<file path="config.mk">
export PLATFORM = ihp-sg13g2
export DESIGN_NAME = freq_meter_flat
export DESIGN_NICKNAME = d
export VERILOG_FILES = /design/src/rtl/freq_meter_pkg.sv /design/src/rtl/freq_meter_if.sv /design/src/rtl/sync_edge_det.sv /design/src/rtl/freq_meter.sv /design/src/flat_wrapper.sv
export SDC_FILE = /design/constraint.sdc
export NUM_CORES = 1
export LEC_CHECK = 0
export BUFFER_PORTS_ARGS = -buffer_cell sg13g2_buf_2
export CAP_MARGIN = 20
export CORE_MARGIN = 20
export CORE_UTILIZATION = 55
export CTS_BUF_LIST = sg13g2_buf_16
export DETAILED_ROUTE_END_ITERATION = 10
export PLACE_DENSITY = 0.79
export SYNTH_ARGS = -nofsm -noshare
export SYNTH_HDL_FRONTEND = slang
export SYNTH_SLANG_ARGS = --single-unit
</file>
<file path="constraint.sdc">
create_clock -name sys_clk -period 2.55 [get_ports sys_clk]
set_input_delay 0.51 -clock sys_clk [delete_from_list [all_inputs] [get_ports sys_clk]]
set_output_delay 0.51 -clock sys_clk [all_outputs]
set_load 0.005 [all_outputs]
</file>
<file path="src/rtl/freq_meter_pkg.sv">
// freq_meter_pkg: shared types and defaults for the gated frequency meter.
//   fm_state_t      - measurement FSM states (IDLE, GATE, DONE)
//   DEF_GATE_CYCLES - default gate length in sys_clk cycles (1 s at 100 MHz)
//   DEF_CNT_W       - default edge counter / result width
//   SYNC_STAGES     - synchronizer depth ahead of the edge-history flop
//   gate_cnt_w()    - width of the gate counter for a given gate length
package freq_meter_pkg;

  typedef enum logic [1:0] {IDLE, GATE, DONE} fm_state_t;

  localparam int unsigned DEF_GATE_CYCLES = 100000000;
  localparam int unsigned DEF_CNT_W       = 28;
  localparam int unsigned SYNC_STAGES     = 2;

  function automatic int unsigned gate_cnt_w(input int unsigned gate_cycles);
    return (gate_cycles < 2) ? 1 : $clog2(gate_cycles);
  endfunction

endpackage

</file>
<file path="src/rtl/freq_meter_if.sv">
// freq_meter_if: control/result bundle of the frequency meter.
//   start, cont                         - host requests (single / continuous)
//   busy, freq_out, freq_valid, overflow - meter status and result
//   high_cnt                            - high-level cycle count (FREQ_METER_DUTY_EN only)
// Modports: master = host side, slave = meter side.
interface freq_meter_if
  import freq_meter_pkg::*;
#(
  parameter int unsigned CNT_W = DEF_CNT_W
) ();

  logic             start;
  logic             cont;
  logic             busy;
  logic [CNT_W-1:0] freq_out;
  logic             freq_valid;
  logic             overflow;
`ifdef FREQ_METER_DUTY_EN
  logic [CNT_W-1:0] high_cnt;

  modport master (output start, cont, input busy, freq_out, freq_valid, overflow, high_cnt);
  modport slave  (input start, cont, output busy, freq_out, freq_valid, overflow, high_cnt);
`else
  modport master (output start, cont, input busy, freq_out, freq_valid, overflow);
  modport slave  (input start, cont, output busy, freq_out, freq_valid, overflow);
`endif

endinterface

</file>
<file path="src/rtl/sync_edge_det.sv">
// sync_edge_det: synchronizes an asynchronous input into the sys_clk domain and flags rising
// edges. Usable for any slow asynchronous input (signals under test, buttons, ...).
//   sys_clk  - clock
//   rst      - asynchronous active-high reset
//   async_in - asynchronous input
//   level    - synchronized level (last synchronizer stage)
//   rise     - one-cycle pulse, SYNC_STAGES+1 cycles after the input rises
module sync_edge_det
  import freq_meter_pkg::*;
(
  input  logic sys_clk,
  input  logic rst,
  input  logic async_in,
  output logic level,
  output logic rise
);

  logic [SYNC_STAGES-1:0] sync_q;
  logic                   hist_q;

  always_ff @(posedge sys_clk or posedge rst) begin
    if (rst) begin
      sync_q <= '0;
      hist_q <= 1'b0;
    end else begin
      sync_q <= {sync_q[SYNC_STAGES-2:0], async_in};
      hist_q <= sync_q[SYNC_STAGES-1];
    end
  end

  assign level = sync_q[SYNC_STAGES-1];
  assign rise  = level & ~hist_q;

endmodule

</file>
<file path="src/rtl/freq_meter.sv">
// freq_meter: gated frequency counter. Counts rising edges of sig_in over GATE_CYCLES sys_clk
// cycles and reports the count once per gate; with the default 1 s gate at 100 MHz the result
// reads directly in Hz.
//   sys_clk - system clock
//   rst     - asynchronous active-high reset
//   sig_in  - asynchronous signal under measurement
//   bus     - freq_meter_if.slave: start/cont in; busy/freq_out/freq_valid/overflow out
// Optional: define FREQ_METER_DUTY_EN to add bus.high_cnt, the number of gate cycles in which
// the synchronized input was high (duty = high_cnt / GATE_CYCLES).
module freq_meter
  import freq_meter_pkg::*;
#(
  parameter int unsigned GATE_CYCLES = DEF_GATE_CYCLES,
  parameter int unsigned CNT_W       = DEF_CNT_W
) (
  input  logic         sys_clk,
  input  logic         rst,
  input  logic         sig_in,
  freq_meter_if.slave  bus
);

  localparam int unsigned GateW = gate_cnt_w(GATE_CYCLES);
  localparam logic [GateW-1:0] GateLast = GateW'(GATE_CYCLES - 1);

  localparam logic [1:0] StIdle = 2'(IDLE);
  localparam logic [1:0] StGate = 2'(GATE);
  localparam logic [1:0] StDone = 2'(DONE);

  if (GATE_CYCLES < 2 || CNT_W < 1) begin : g_param_check
    $fatal(1, "freq_meter: GATE_CYCLES must be >= 2 and CNT_W >= 1");
  end

  logic sig_level;
  logic sig_rise;

`ifdef FREQ_METER_DUTY_EN
  sync_edge_det u_sync (
    .sys_clk  (sys_clk),
    .rst      (rst),
    .async_in (sig_in),
    .level    (sig_level),
    .rise     (sig_rise)
  );
`else
  sync_edge_det u_sync (
    .sys_clk  (sys_clk),
    .rst      (rst),
    .async_in (sig_in),
    .level    (),
    .rise     (sig_rise)
  );
  assign sig_level = 1'b0;
`endif

  logic [1:0]       state_q, state_d;
  logic [GateW-1:0] gate_cnt_q, gate_cnt_d;
  logic [CNT_W-1:0] edge_cnt_q, edge_cnt_d;
  logic             ovf_acc_q, ovf_acc_d;
  logic [CNT_W-1:0] freq_out_q;
  logic             overflow_q;
  logic             valid_q;
  logic             latch;

  always_comb begin
    state_d    = state_q;
    gate_cnt_d = gate_cnt_q;
    edge_cnt_d = edge_cnt_q;
    ovf_acc_d  = ovf_acc_q;
    latch      = 1'b0;
    unique case (state_q)
      StIdle: begin
        if (bus.start) begin
          state_d    = StGate;
          gate_cnt_d = '0;
          edge_cnt_d = '0;
          ovf_acc_d  = 1'b0;
        end
      end
      StGate: begin
        gate_cnt_d = gate_cnt_q + GateW'(1);
        if (sig_rise) begin
          if (&edge_cnt_q) ovf_acc_d = 1'b1;
          else             edge_cnt_d = edge_cnt_q + CNT_W'(1);
        end
        if (gate_cnt_q == GateLast) begin
          state_d = StDone;
          // Latch the next-state count so an edge in the last gate cycle is included.
          latch   = 1'b1;
        end
      end
      StDone: begin
        if (bus.cont) begin
          state_d    = StGate;
          gate_cnt_d = '0;
          edge_cnt_d = '0;
          ovf_acc_d  = 1'b0;
        end else begin
          state_d = StIdle;
        end
      end
      default: state_d = StIdle;
    endcase
  end

  always_ff @(posedge sys_clk or posedge rst) begin
    if (rst) begin
      state_q    <= StIdle;
      gate_cnt_q <= '0;
      edge_cnt_q <= '0;
      ovf_acc_q  <= 1'b0;
      freq_out_q <= '0;
      overflow_q <= 1'b0;
      valid_q    <= 1'b0;
    end else begin
      state_q    <= state_d;
      gate_cnt_q <= gate_cnt_d;
      edge_cnt_q <= edge_cnt_d;
      ovf_acc_q  <= ovf_acc_d;
      valid_q    <= latch;
      if (latch) begin
        freq_out_q <= edge_cnt_d;
        overflow_q <= ovf_acc_d;
      end
    end
  end

  assign bus.busy       = (state_q != StIdle);
  assign bus.freq_out   = freq_out_q;
  assign bus.freq_valid = valid_q;
  assign bus.overflow   = overflow_q;

`ifdef FREQ_METER_DUTY_EN
  logic [CNT_W-1:0] hi_acc_q, hi_acc_d;
  logic [CNT_W-1:0] high_cnt_q;

  always_comb begin
    hi_acc_d = hi_acc_q;
    if ((state_q == StIdle && bus.start) || (state_q == StDone && bus.cont)) begin
      hi_acc_d = '0;
    end else if (state_q == StGate && sig_level && !(&hi_acc_q)) begin
      hi_acc_d = hi_acc_q + CNT_W'(1);
    end
  end

  always_ff @(posedge sys_clk or posedge rst) begin
    if (rst) begin
      hi_acc_q   <= '0;
      high_cnt_q <= '0;
    end else begin
      hi_acc_q <= hi_acc_d;
      if (latch) high_cnt_q <= hi_acc_d;
    end
  end

  assign bus.high_cnt = high_cnt_q;
`else
  logic unused_level;
  assign unused_level = sig_level;
`endif

endmodule

</file>
<file path="src/flat_wrapper.sv">
// flat-port wrapper written by rule: the top's interface ports become plain ports
module freq_meter_flat import freq_meter_pkg::*;
#(
  parameter int unsigned GATE_CYCLES = DEF_GATE_CYCLES,
  parameter int unsigned CNT_W       = DEF_CNT_W
)
  (sys_clk, rst, sig_in, bus_start, bus_cont, bus_busy, bus_freq_out, bus_freq_valid, bus_overflow);
  freq_meter_if #(.CNT_W(CNT_W)) bus_i ();
  input  logic sys_clk;
  input  logic rst;
  input  logic sig_in;
  input wire logic [$bits(bus_i.start)-1:0] bus_start;
  input wire logic [$bits(bus_i.cont)-1:0] bus_cont;
  output wire logic [$bits(bus_i.busy)-1:0] bus_busy;
  output wire logic [$bits(bus_i.freq_out)-1:0] bus_freq_out;
  output wire logic [$bits(bus_i.freq_valid)-1:0] bus_freq_valid;
  output wire logic [$bits(bus_i.overflow)-1:0] bus_overflow;
  assign bus_i.start = bus_start;
  assign bus_i.cont = bus_cont;
  assign bus_busy = bus_i.busy;
  assign bus_freq_out = bus_i.freq_out;
  assign bus_freq_valid = bus_i.freq_valid;
  assign bus_overflow = bus_i.overflow;
  freq_meter #(.GATE_CYCLES(GATE_CYCLES), .CNT_W(CNT_W)) u_core (.sys_clk(sys_clk), .rst(rst), .sig_in(sig_in), .bus(bus_i));
endmodule
</file>
---- Yosys cells after proc, flatten, opt, wreduce, memory -nomap -nowiden ----
Index checks and enable logic that the tools add are counted.
storage, ports and cells
  register bits after elaboration ......... 91
  word-level logic and storage cells ...... 44
  bits of input ports ..................... 5
  output and inout bits ................... 31
cells by class
  reductions and logical operators ........ 6
  bitwise operators ....................... 2
  equality and inequality tests ........... 6
  multiplexer cells ....................... 19
  add/subtract/negate cells ............... 2
operators by type and width
  cell                                                    number
  2-to-1 mux 28 bit                                       4
  one-hot mux 28 bit (3 select lines)                     1
  one-hot mux 27 bit (3 select lines)                     1
  2-to-1 mux 27 bit                                       2
  adder 28 x 1 -> 28 bit (second input constant)          1
  AND reduction 28 bit                                    1
  adder 27 x 1 -> 27 bit (second input constant)          1
  == test 27 bit (second input constant)                  1
  2-to-1 mux 1 bit                                        7
  one-hot mux 2 bit (3 select lines)                      1
  2-to-1 mux 2 bit                                        2
  inequality test 2 bit (second input constant)           2
  one-hot mux 1 bit (3 select lines)                      1
  AND reduction 3 bit                                     1
  nonzero test 3 bit                                      1
  == test 2 x 1 -> 1 bit (second input constant)          1
  == test 2 bit (second input constant)                   1
  logical NOT 2 bit                                       1
  inequality test 2 x 1 -> 1 bit (second input constant)  1
  AND reduction 2 bit                                     1
  nonzero test 2 bit                                      1
  bitwise AND 1 bit                                       1
  NOT 1 bit                                               1

---- Logic depth before layout (Yosys ltp) ----
Gate-level depths: netlist (run 1).
  depth after elaboration ................. 4
  mapped depth ............................ 10

---- Modules after synthesis ----
A second synthesis (run 1) with hierarchy kept.
second synthesis, totals
  cells, all modules ...................... 558
  area, all modules ....................... 9075.0 µm²
modules (own cells, without submodules)
  module         sequential area each (µm²)  times used  cells each  area each (µm²)
  freq_meter     4311.0                      1           553         8909.9
  sync_edge_det  147.0                       1           5           165.1

---- Worst setup path before layout (run 1) ----
Ideal clock, no wire load.
  path type ............................... input-to-reg
  start point ............................. in bus_cont
  end point ............................... reg u_core.edge_cnt_q[25]
  required time ........................... 2.430 ns
  buffers on the path ..................... 2
  arrival time ............................ 1.305 ns
  library setup time ...................... 0.120 ns
  setup slack ............................. 1.125 ns
  cell stages on the path ................. 7
  path through ............................ nand2b_1 -> a21oi_1 -> buf_1 -> buf_1 -> o21ai_1 -> a22oi_1 -> nand2_1
between the ends
  cells in the longest elaborated chain, start to end .. 2
ends and longest elaborated chain
  what                                 RTL line            source
  start: declaration                   flat_wrapper.sv:13  input wire logic [$bits(bus_i.cont)-1:0] bus_cont;
  2-to-1 mux 28 bit                    freq_meter.sv:92    if (bus.cont) begin
  one-hot mux 28 bit (3 select lines)  freq_meter.sv:70    unique case (state_q)
  named net u_core.edge_cnt_d[25]      freq_meter.sv:57    logic [CNT_W-1:0] edge_cnt_q, edge_cnt_d;
  end signal: assignment               freq_meter.sv:117   edge_cnt_q <= edge_cnt_d;
  end: declaration                     freq_meter.sv:57
The timed path passes the listed nets, and every way through them passes these cells.
A chain may end at the register's enable or synchronous reset.

---- Worst setup path after layout (run 1) ----
  start point ............................. reg u_core.gate_cnt_q[8]
  end point ............................... reg u_core.freq_out_q[14], in the netlist u_core.bus.freq_out[14]
between the ends
  cells in the longest elaborated chain, start to end .. 3
ends and longest elaborated chain
  what                      RTL line           source
  start: declaration        freq_meter.sv:56   logic [GateW-1:0] gate_cnt_q, gate_cnt_d;
  start signal: assignment  freq_meter.sv:116  gate_cnt_q <= gate_cnt_d;
  == test 27 bit            freq_meter.sv:85   if (gate_cnt_q == GateLast) begin
  2-to-1 mux 1 bit          freq_meter.sv:85
  2-to-1 mux 1 bit          freq_meter.sv:70
  end signal: assignment    freq_meter.sv:121  freq_out_q <= edge_cnt_d;
  end: declaration          freq_meter.sv:59   logic [CNT_W-1:0] freq_out_q;
No other way between the ends.

==> results of run 1 <==
==> logic make-up (layout without fill, tap and decap cells) <==
group	Yosys count	in the layout	synth area share
AND/OR/NAND/NOR	232	232	0.255
flip-flops	91	91	0.524
buffers and inverters	50	111	0.0521
AO/OA/AOI/OAI	93	93	0.105
XOR/XNOR	16	16	0.0273
multiplexers	17	17	0.0363
==> power by group <==
| part | switching (mW) | internal, mW | total (mW) |
|---|---|---|---|
| Sequential | 0.0602 | 1.93 | 1.99 |
| Combinational | 0.119 | 0.0670 | 0.186 |
| Clock | 0.432 | 0.967 | 1.40 |
| Total | 0.611 | 2.96 | 3.58 |
==> stage by stage <==
step,utilization,instances,total power [mW],worst slack [ns],area [um^2]
after floorplan,-,499,2.15,0.261,8500
after global placement,0.583,538,2.17,0.761,8740
after detailed placement,0.583,538,2.18,0.711,8740
after CTS,0.637,560,3.59,0.677,9540
after global routing,0.637,560,3.67,0.560,9540
final,0.637,560,3.58,0.672,9540
==> critical path: cells and delay by family (launching register included) <==
| kind | cells | cell delay (ns) |
|---|---|---|
| buffers and inverters | 1 | 0.30 |
| flip-flops | 1 | 0.21 |
| multiplexers | 1 | 0.21 |
| AND/OR/NAND/NOR | 3 | 1.03 |
==> registers in the layout, summed over array words and instances, names as in the netlist <==
register,cells
u_core.gate_cnt_q,27
u_core.u_sync.hist_q,1
u_core.state_q,2
u_core.bus.freq_out,28
u_core.edge_cnt_q,28
u_core.bus.overflow,1
u_core.bus.freq_valid,1
u_core.ovf_acc_q,1
u_core.u_sync.sync_q,2
==> synth_stat cells (12+ instances only) <==
cell type	number
inv_1	16
dfrbpq_1	91
and2_1	12
buf_1	18
nor3_1	13
mux2_1	17
o21ai_1	53
nand2_1	62
nand3_1	37
nor2_1	34
a21oi_1	21
nand4_1	15
==> worst max-delay path by stage <==
stage	startpoint	to
global route	u_core.gate_cnt_q[8]	u_core.bus.freq_out[16]
CTS	u_core.gate_cnt_q[8]	u_core.bus.freq_out[14]
detailed placement	u_core.gate_cnt_q[8]	u_core.bus.freq_out[14]
global placement	u_core.gate_cnt_q[8]	u_core.bus.freq_out[14]
finish	u_core.gate_cnt_q[8]	u_core.bus.freq_out[14]
floorplan	rst	u_core.bus.freq_out[0]
==> area by class of cell <==
class / count / share of cell area
clock buffer: 17 / 0.0808
inverter: 16 / 0.00913
timing repair buffer: 73 / 0.0624
clock inverter: 5 / 0.00285
sequential: 91 / 0.467
multi-input combinational: 358 / 0.377
==> per-layer routing <==
| layer | track usage | wire length (um) | vias to the layer above |
|---|---|---|---|
| Metal1 | - | - | 1938 |
| Metal2 | 0.206 | 7990 | 1774 |
| Metal3 | 0.119 | 6450 | 122 |
| Metal4 | 0.00102 | 656 | 0 |
| Metal5 | 0 | 0 | - |
==> impl_metrics.ini, run 1 <==
[outcome]
status = complete, but fails checks
violations = max-fanout violations

[sta]
max_freq_mhz = 532
rsz0062_at_grt = no
whs_ns = 0.192
layout_min_cycle_time_ns = 1.88
finalHoldViolCount = 0
drv_fanout = 1
maxSlewViolCount = 0
fin_crit_sh = 0.737
finalSetupViolations = 0
slew_headroom = 0.781
fin_setup_tns_ns = 0
worst_pin_slew_ns = 0.548
finClkSkew_ns = 0.00432

[global_routing]
grt_use_total = 0.0789
antenna_found_initial = 0
grt_pass1_wl_mm = 24.5
first_global_vias = 3829
grt_max_degree = 17
grt_overflow = 0

[clock_tree]
cts_made_buffers = 17
tritoncts = built
ctsResizeCount = 0
clock_latency_ns = 0.21
path_clk_slew_ns = 0.02
cts_hold_buffers = 0
ctsRootBufferMaster = buf_16
htree_levels = 4
cts_buffer_depth = 2
cts.sinks = 91
cts_setup_buffers = 0

[synth]
ys.flop_type = dfrbpq_1
ys_seq_elements = 91
synth_area_um2 = 8500
yosys_warnings = 1
ys_seq_area_frac = 0.524
synthDistinctLibCells = 33
syn-num-nets = 504
yosysTopAreaCell = dfrbpq_1
syn_inst = 499
synth_area_leaders = dfrbpq_1, o21ai_1, nand2_1, nand3_1, mux2_1
synth_top_area_frac = 0.524
avgSynthCellArea_um2 = 17.0

[setup_path]
critPathCaptureType = register
worst-setup-path-type = reg2reg
cp_slowest_cell = nor4_2
startpoint_type = register
r2r-end = u_core.bus.freq_out[14]
crit_arrival_ns = 1.97
rr_startpoint = u_core.gate_cnt_q[8]
cp_data_required_time_ns = 2.65
rr_worst_depth = 5
max_stage_delay_ns = 0.52
cp_cell_sequence = nor4_1, nand4_1, nor4_2, buf_1, mux2_1
crit_fanout = 8
r2r_setup_slack_ns = 0.67

[final_layout]
final_cell_mix = dfrbpq_1, nand2_1, o21ai_1
final_nets = 562
num_antenna_cells = 0
n_fill_cell = 720
layout_commonest_cell = dfrbpq_1
regArea_um2 = 4460
multiInputGateArea_um2 = 3600
syn2layout_area_growth_pct = 12.2
drive_gt1_frac = 0.113

[worst_hold_path]
hp-class = reg2reg
holdPathEnd = u_core.u_sync.sync_q[1]
worstHoldPathCells = 0
worstHoldStart = u_core.u_sync.sync_q[0]

[routing]
vias = 3834
viasPerCell = 6.85
drtPass1Iterations = 4
drt_iter0_drc = 284
avgRoutedWirePerCell_um = 26.9
wirelength_mm = 15.1
drc_errors = 0
drt.antenna.violating_nets = 0

[die]
num_tap_cells = 0
dieArea_um2 = 27000
die_w_um = 164
core_area_um2 = 15000
num_rows = 32
start_util = 0.567
io_pins = 36
die_h_um = 164

[pwr]
power.density_nw_per_um2 = 375
irDropWorstVdd_v = 0.00964
leakage_nw = 406

[placed_design]
routabilityCongestion = 0.479
io_buffer_count = 35
place_hpwl_mm = 11.2

[flow_run]
drv_cap = 0
Power figures use the tool's default switching activity.
==> run 2, diff against run 1 <==
==> constraint.sdc (replaced) <==
create_clock -name sys_clk -period 1.9 [get_ports sys_clk]
set_input_delay 0.38 -clock sys_clk [delete_from_list [all_inputs] [get_ports sys_clk]]
set_output_delay 0.38 -clock sys_clk [all_outputs]
set_load 0.005 [all_outputs]
==> impl_metrics.ini, run 2 (same netlist as run 1, synthesis figures left out) <==
[routing]
wl_metal4_um = 912
wirelength_mm = 15.3
vias = 3888
wl_metal3_mm = 6.59
drc_errors = 0
drtPass1Iterations = 4
viasPerCell = 6.89
avgRoutedWirePerCell_um = 27.1
drt_iter0_drc = 327
drt.antenna.violating_nets = 0
wl_metal2_mm = 7.75

[global_routing]
grtUsagemetal3 = 0.119
grt_use_total = 0.0776
grt_max_degree = 17
top_usage_layer = Metal2
metal2_usage = 0.199
first_global_vias = 3855
grt_pass1_wl_mm = 24.4
metal4_usage = 0.00187
antenna_found_initial = 0
grt_overflow = 0

[clock_tree]
path_clk_slew_ns = 0.02
cts_made_buffers = 17
ctsRootBufferMaster = buf_16
cts_hold_buffers = 0
cts_setup_buffers = 0
htree_levels = 4
clock_latency_ns = 0.21
tritoncts = built
cts.sinks = 91
cts_buffer_depth = 2
ctsResizeCount = 0

[die]
start_util = 0.567
io_pins = 36
num_tap_cells = 0
dieArea_um2 = 27000
die_w_um = 164
core_area_um2 = 15000
num_rows = 32
die_h_um = 164

[final_layout]
final_nets = 566
final_cell_mix = dfrbpq_1, nand2_1, o21ai_1
syn2layout_area_growth_pct = 12.7
drive_gt1_frac = 0.122
layout_commonest_cell = dfrbpq_1
num_antenna_cells = 0

[pwr]
irDropWorstVdd_v = 0.00788
leakage_nw = 400
p_sw_uw = 812
p_int_mw = 3.98
p_clk_frac = 0.390
seq_power_share = 0.558
sw_frac_of_total = 0.169
power.density_nw_per_um2 = 500
pwr-share-comb = 0.052

[placed_design]
routabilityCongestion = 0.471
io_buffer_count = 35
place_hpwl_mm = 11.3

[flow_run]
drv_cap = 0

[sta]
max_freq_mhz = 590
maxSlewViolCount = 0
finalHoldViolCount = 0
fin_setup_tns_ns = 0
whs_ns = 0.191
drv_fanout = 1
fin_crit_sh = 0.891
finalSetupViolations = 0
finClkSkew_ns = 0.00387
layout_min_cycle_time_ns = 1.69
rsz0062_at_grt = no
worst_pin_slew_ns = 0.456
slew_headroom = 0.818

[setup_path]
critPathLaunch = u_core.gate_cnt_q[0]
crit_fanout = 8
cp_data_required_time_ns = 1.99
critPathCaptureType = register
startpoint_type = register
rr_startpoint = u_core.gate_cnt_q[0]
worst-setup-path-type = reg2reg
crit_arrival_ns = 1.79

[worst_hold_path]
worstHoldStart = u_core.u_sync.sync_q[0]
hp-class = reg2reg

[outcome]
violations = max-fanout violations
status = complete, but fails checks
==> run 2: cell types whose count changed in the layout (fill, tap and decap cells not counted), sizes merged <==
| cell | change |
|---|---|
| buf | +4 |
==> run 2: stage by stage <==
stage	cells	power, mW	setup WS, ns	utilization	instance area (um^2)
5_1_grt	564	4.91	0.0610	0.639	9580
2_1_floorplan	499	2.87	0.518	-	8500
4_1_cts	564	4.81	0.178	0.639	9580
3_3_place_gp	542	2.91	0.278	0.586	8780
3_5_place_dp	542	2.92	0.224	0.586	8780
6_report	564	4.79	0.206	0.639	9580
==> run 2: path summary, 6_finish.rpt <==
check / end / cells past startpoint / slack (ns)
setup / recovery: u_core.bus.freq_out[14] / 6 / 0.21
hold / removal: u_core.u_sync.sync_q[1] / 0 / 0.19
setup reg to reg: u_core.bus.freq_out[14] / 6 / 0.21
hold reg to reg: u_core.u_sync.sync_q[1] / 0 / 0.19
max in group asynchronous: u_core.bus.freq_out[27] / 4 / 0.95
min in group asynchronous: u_core.bus.freq_out[3] / 2 / 0.46
==> run 2: final cells by class <==
cell class                 instances  area [um^2]
clock buffer                      17          771
clock inverter                     5         27.2
multi-input combinational        358         3600
sequential                        91         4460
inverter                          16         88.9
fill                             734         5400
timing repair buffer              77          633
==> run 2: power by group through the flow <==
stage | clock network, mW | registers [mW] | logic [mW]
3_5_place_dp | 0 | 2.68 | 0.240
5_1_grt | 1.95 | 2.68 | 0.280
6_report | 1.87 | 2.67 | 0.249
2_1_floorplan | 0 | 2.66 | 0.215
3_3_place_gp | 0 | 2.68 | 0.231
4_1_cts | 1.89 | 2.67 | 0.246
==> run 2: metal layers <==
metal	vias to the layer above	part of all wire
Metal2	1807	0.51
Metal4	0	0.060
Metal1	1937	-
Metal5	-	0
Metal3	144	0.43
==> run 2: critical path: stages (launching register included) <==
cell	delay, ns
dfrbpq_1	0.24
nand4_1	0.23
nor2_1	0.13
nand2_1	0.11
nor4_2	0.42
buf_2	0.26
mux2_1	0.18
==> run 3, diff against run 2 <==
--- a/config.mk
+++ b/config.mk
@@ -8,10 +8,10 @@
 export BUFFER_PORTS_ARGS = -buffer_cell sg13g2_buf_2
 export CAP_MARGIN = 20
 export CORE_MARGIN = 20
-export CORE_UTILIZATION = 55
+export CORE_UTILIZATION = 60
 export CTS_BUF_LIST = sg13g2_buf_16
 export DETAILED_ROUTE_END_ITERATION = 10
-export PLACE_DENSITY = 0.79
+export PLACE_DENSITY_LB_ADDON = 0.25
 export SYNTH_ARGS = -nofsm -noshare
 export SYNTH_HDL_FRONTEND = slang
 export SYNTH_SLANG_ARGS = --single-unit
==> impl_metrics.ini, run 3 (same netlist as run 1, synthesis figures left out) <==
[pwr]
pwr-share-comb = 0.052
sw_frac_of_total = 0.169
seq_power_share = 0.558
leakage_nw = 310
power.density_nw_per_um2 = 500
p_int_mw = 3.98
p_clk_frac = 0.390
p_sw_uw = 811
irDropWorstVdd_v = 0.00926

[setup_path]
crit_end = u_core.bus.freq_out[19]
crit_arrival_ns = 1.82
r2r_setup_slack_ns = 0.18
worst-setup-path-type = reg2reg
r2r-end = u_core.bus.freq_out[19]
crit_fanout = 8
startpoint_type = register
rr_worst_depth = 7
rr_startpoint = u_core.edge_cnt_q[2]
cp_data_required_time_ns = 2.00
critPathCaptureType = register
critPathLaunch = u_core.edge_cnt_q[2]

[global_routing]
grt_overflow = 0
antenna_found_initial = 0
grt_max_degree = 17
grt_pass1_wl_mm = 23.8
first_global_vias = 3793
grt_use_total = 0.0807

[clock_tree]
cts_setup_buffers = 0
cts_hold_buffers = 0
cts_made_buffers = 17
ctsRootBufferMaster = buf_16
clock_latency_ns = 0.22
tritoncts = built
cts_buffer_depth = 2
ctsResizeCount = 0
htree_levels = 4
path_clk_slew_ns = 0.02
cts.sinks = 91

[final_layout]
drive_gt1_frac = 0.122
n_fill_cell = 585
syn2layout_area_growth_pct = 12.7
multiInputGateArea_um2 = 3600
final_util = 0.713
layout_commonest_cell = dfrbpq_1
final_nets = 566
regArea_um2 = 4460
final_cell_mix = dfrbpq_1, nand2_1, o21ai_1
num_antenna_cells = 0
instances_no_fill = 564

[sta]
rsz0062_at_grt = no
finClkSkew_ns = 0.0157
drv_fanout = 1
max_freq_mhz = 581
finalSetupViolations = 0
worst_pin_slew_ns = 0.390
fin_setup_tns_ns = 0
slew_headroom = 0.845
fin_crit_sh = 0.905
maxSlewViolCount = 0
layout_min_cycle_time_ns = 1.72
finalHoldViolCount = 0

[placed_design]
io_buffer_count = 35
routabilityCongestion = 0.504
place_inst = 542
place_hpwl_mm = 11.1

[die]
die_w_um = 159
dieArea_um2 = 25300
io_pins = 36
die_h_um = 159
num_rows = 30
core_area_um2 = 13400
num_tap_cells = 0
start_util = 0.632

[routing]
wirelength_mm = 14.9
viasPerCell = 6.86
drc_errors = 0
drt_iter0_drc = 274
drt.antenna.violating_nets = 0
avgRoutedWirePerCell_um = 26.4
drtPass1Iterations = 5
vias = 3868

[flow_run]
drv_cap = 0

[worst_hold_path]
hp-class = reg2reg

[outcome]
violations = max-fanout violations
status = complete, but fails checks
[run 3: cell count changes in the layout (fill, tap and decap cells not counted)]
cell,previous run,this run
buf_4,0,1
buf_2,41,40
[run 3: per-layer routing]
| metal | routed length, um | global-route usage |
|---|---|---|
| Metal2 | 7680 | 0.200 |
| Metal3 | 6620 | 0.130 |
| Metal4 | 594 | 0.000712 |
| Metal5 | 0 | 0 |
[run 3: area by class of cell]
| class | count | share of cell area |
|---|---|---|
| flip-flops and latches | 91 | 0.465 |
| multi-input cells | 358 | 0.376 |
| clock buffers | 17 | 0.0805 |
| repair buffers | 77 | 0.0666 |
| inverters | 16 | 0.00928 |
| clock inverters | 5 | 0.00284 |
[run 3: stage by stage]
step / power (mW) / instance area, um^2 / setup WS [ns] / hold slack, ns
2_1_floorplan: 2.87 / 8500 / 0.518 / 0.184
5_1_grt: 4.93 / 9580 / 0.0165 / 0.203
3_5_place_dp: 2.92 / 8790 / 0.238 / 0.195
3_3_place_gp: 2.91 / 8790 / 0.309 / 0.186
4_1_cts: 4.81 / 9580 / 0.207 / 0.198
6_report: 4.79 / 9580 / 0.180 / 0.194
[run 3: power by group through the flow]
| stage | clock, mW | sequential [mW] | combinational (mW) |
|---|---|---|---|
| 2_1_floorplan | 0 | 2.66 | 0.215 |
| 3_3_place_gp | 0 | 2.68 | 0.233 |
| 3_5_place_dp | 0 | 2.68 | 0.238 |
| 4_1_cts | 1.90 | 2.67 | 0.245 |
| 5_1_grt | 1.97 | 2.68 | 0.278 |
| 6_report | 1.87 | 2.67 | 0.249 |
[run 3: how the worst min path moves through the flow]
stage	from	endpoint	slack, ns	cells after the start
floorplan	u_core.u_sync.sync_q[0]	u_core.u_sync.sync_q[1]	0.18	0
global placement	u_core.u_sync.sync_q[0]	u_core.u_sync.sync_q[1]	0.19	0
detailed placement	u_core.u_sync.sync_q[0]	u_core.u_sync.sync_q[1]	0.20	0
CTS	u_core.u_sync.sync_q[0]	u_core.u_sync.sync_q[1]	0.20	0
global route	u_core.u_sync.sync_q[0]	u_core.u_sync.sync_q[1]	0.20	0
finish	u_core.u_sync.sync_q[0]	u_core.u_sync.sync_q[1]	0.19	0
[run 3: worst max-delay path: stages (launching register included)]
cell and delay [ns]:
dfrbpq_1 0.23, nand4_1 0.23, or4_1 0.27, buf_1 0.18, nor3_2 0.29, and3_1 0.19, o21ai_1 0.08, mux2_1 0.13
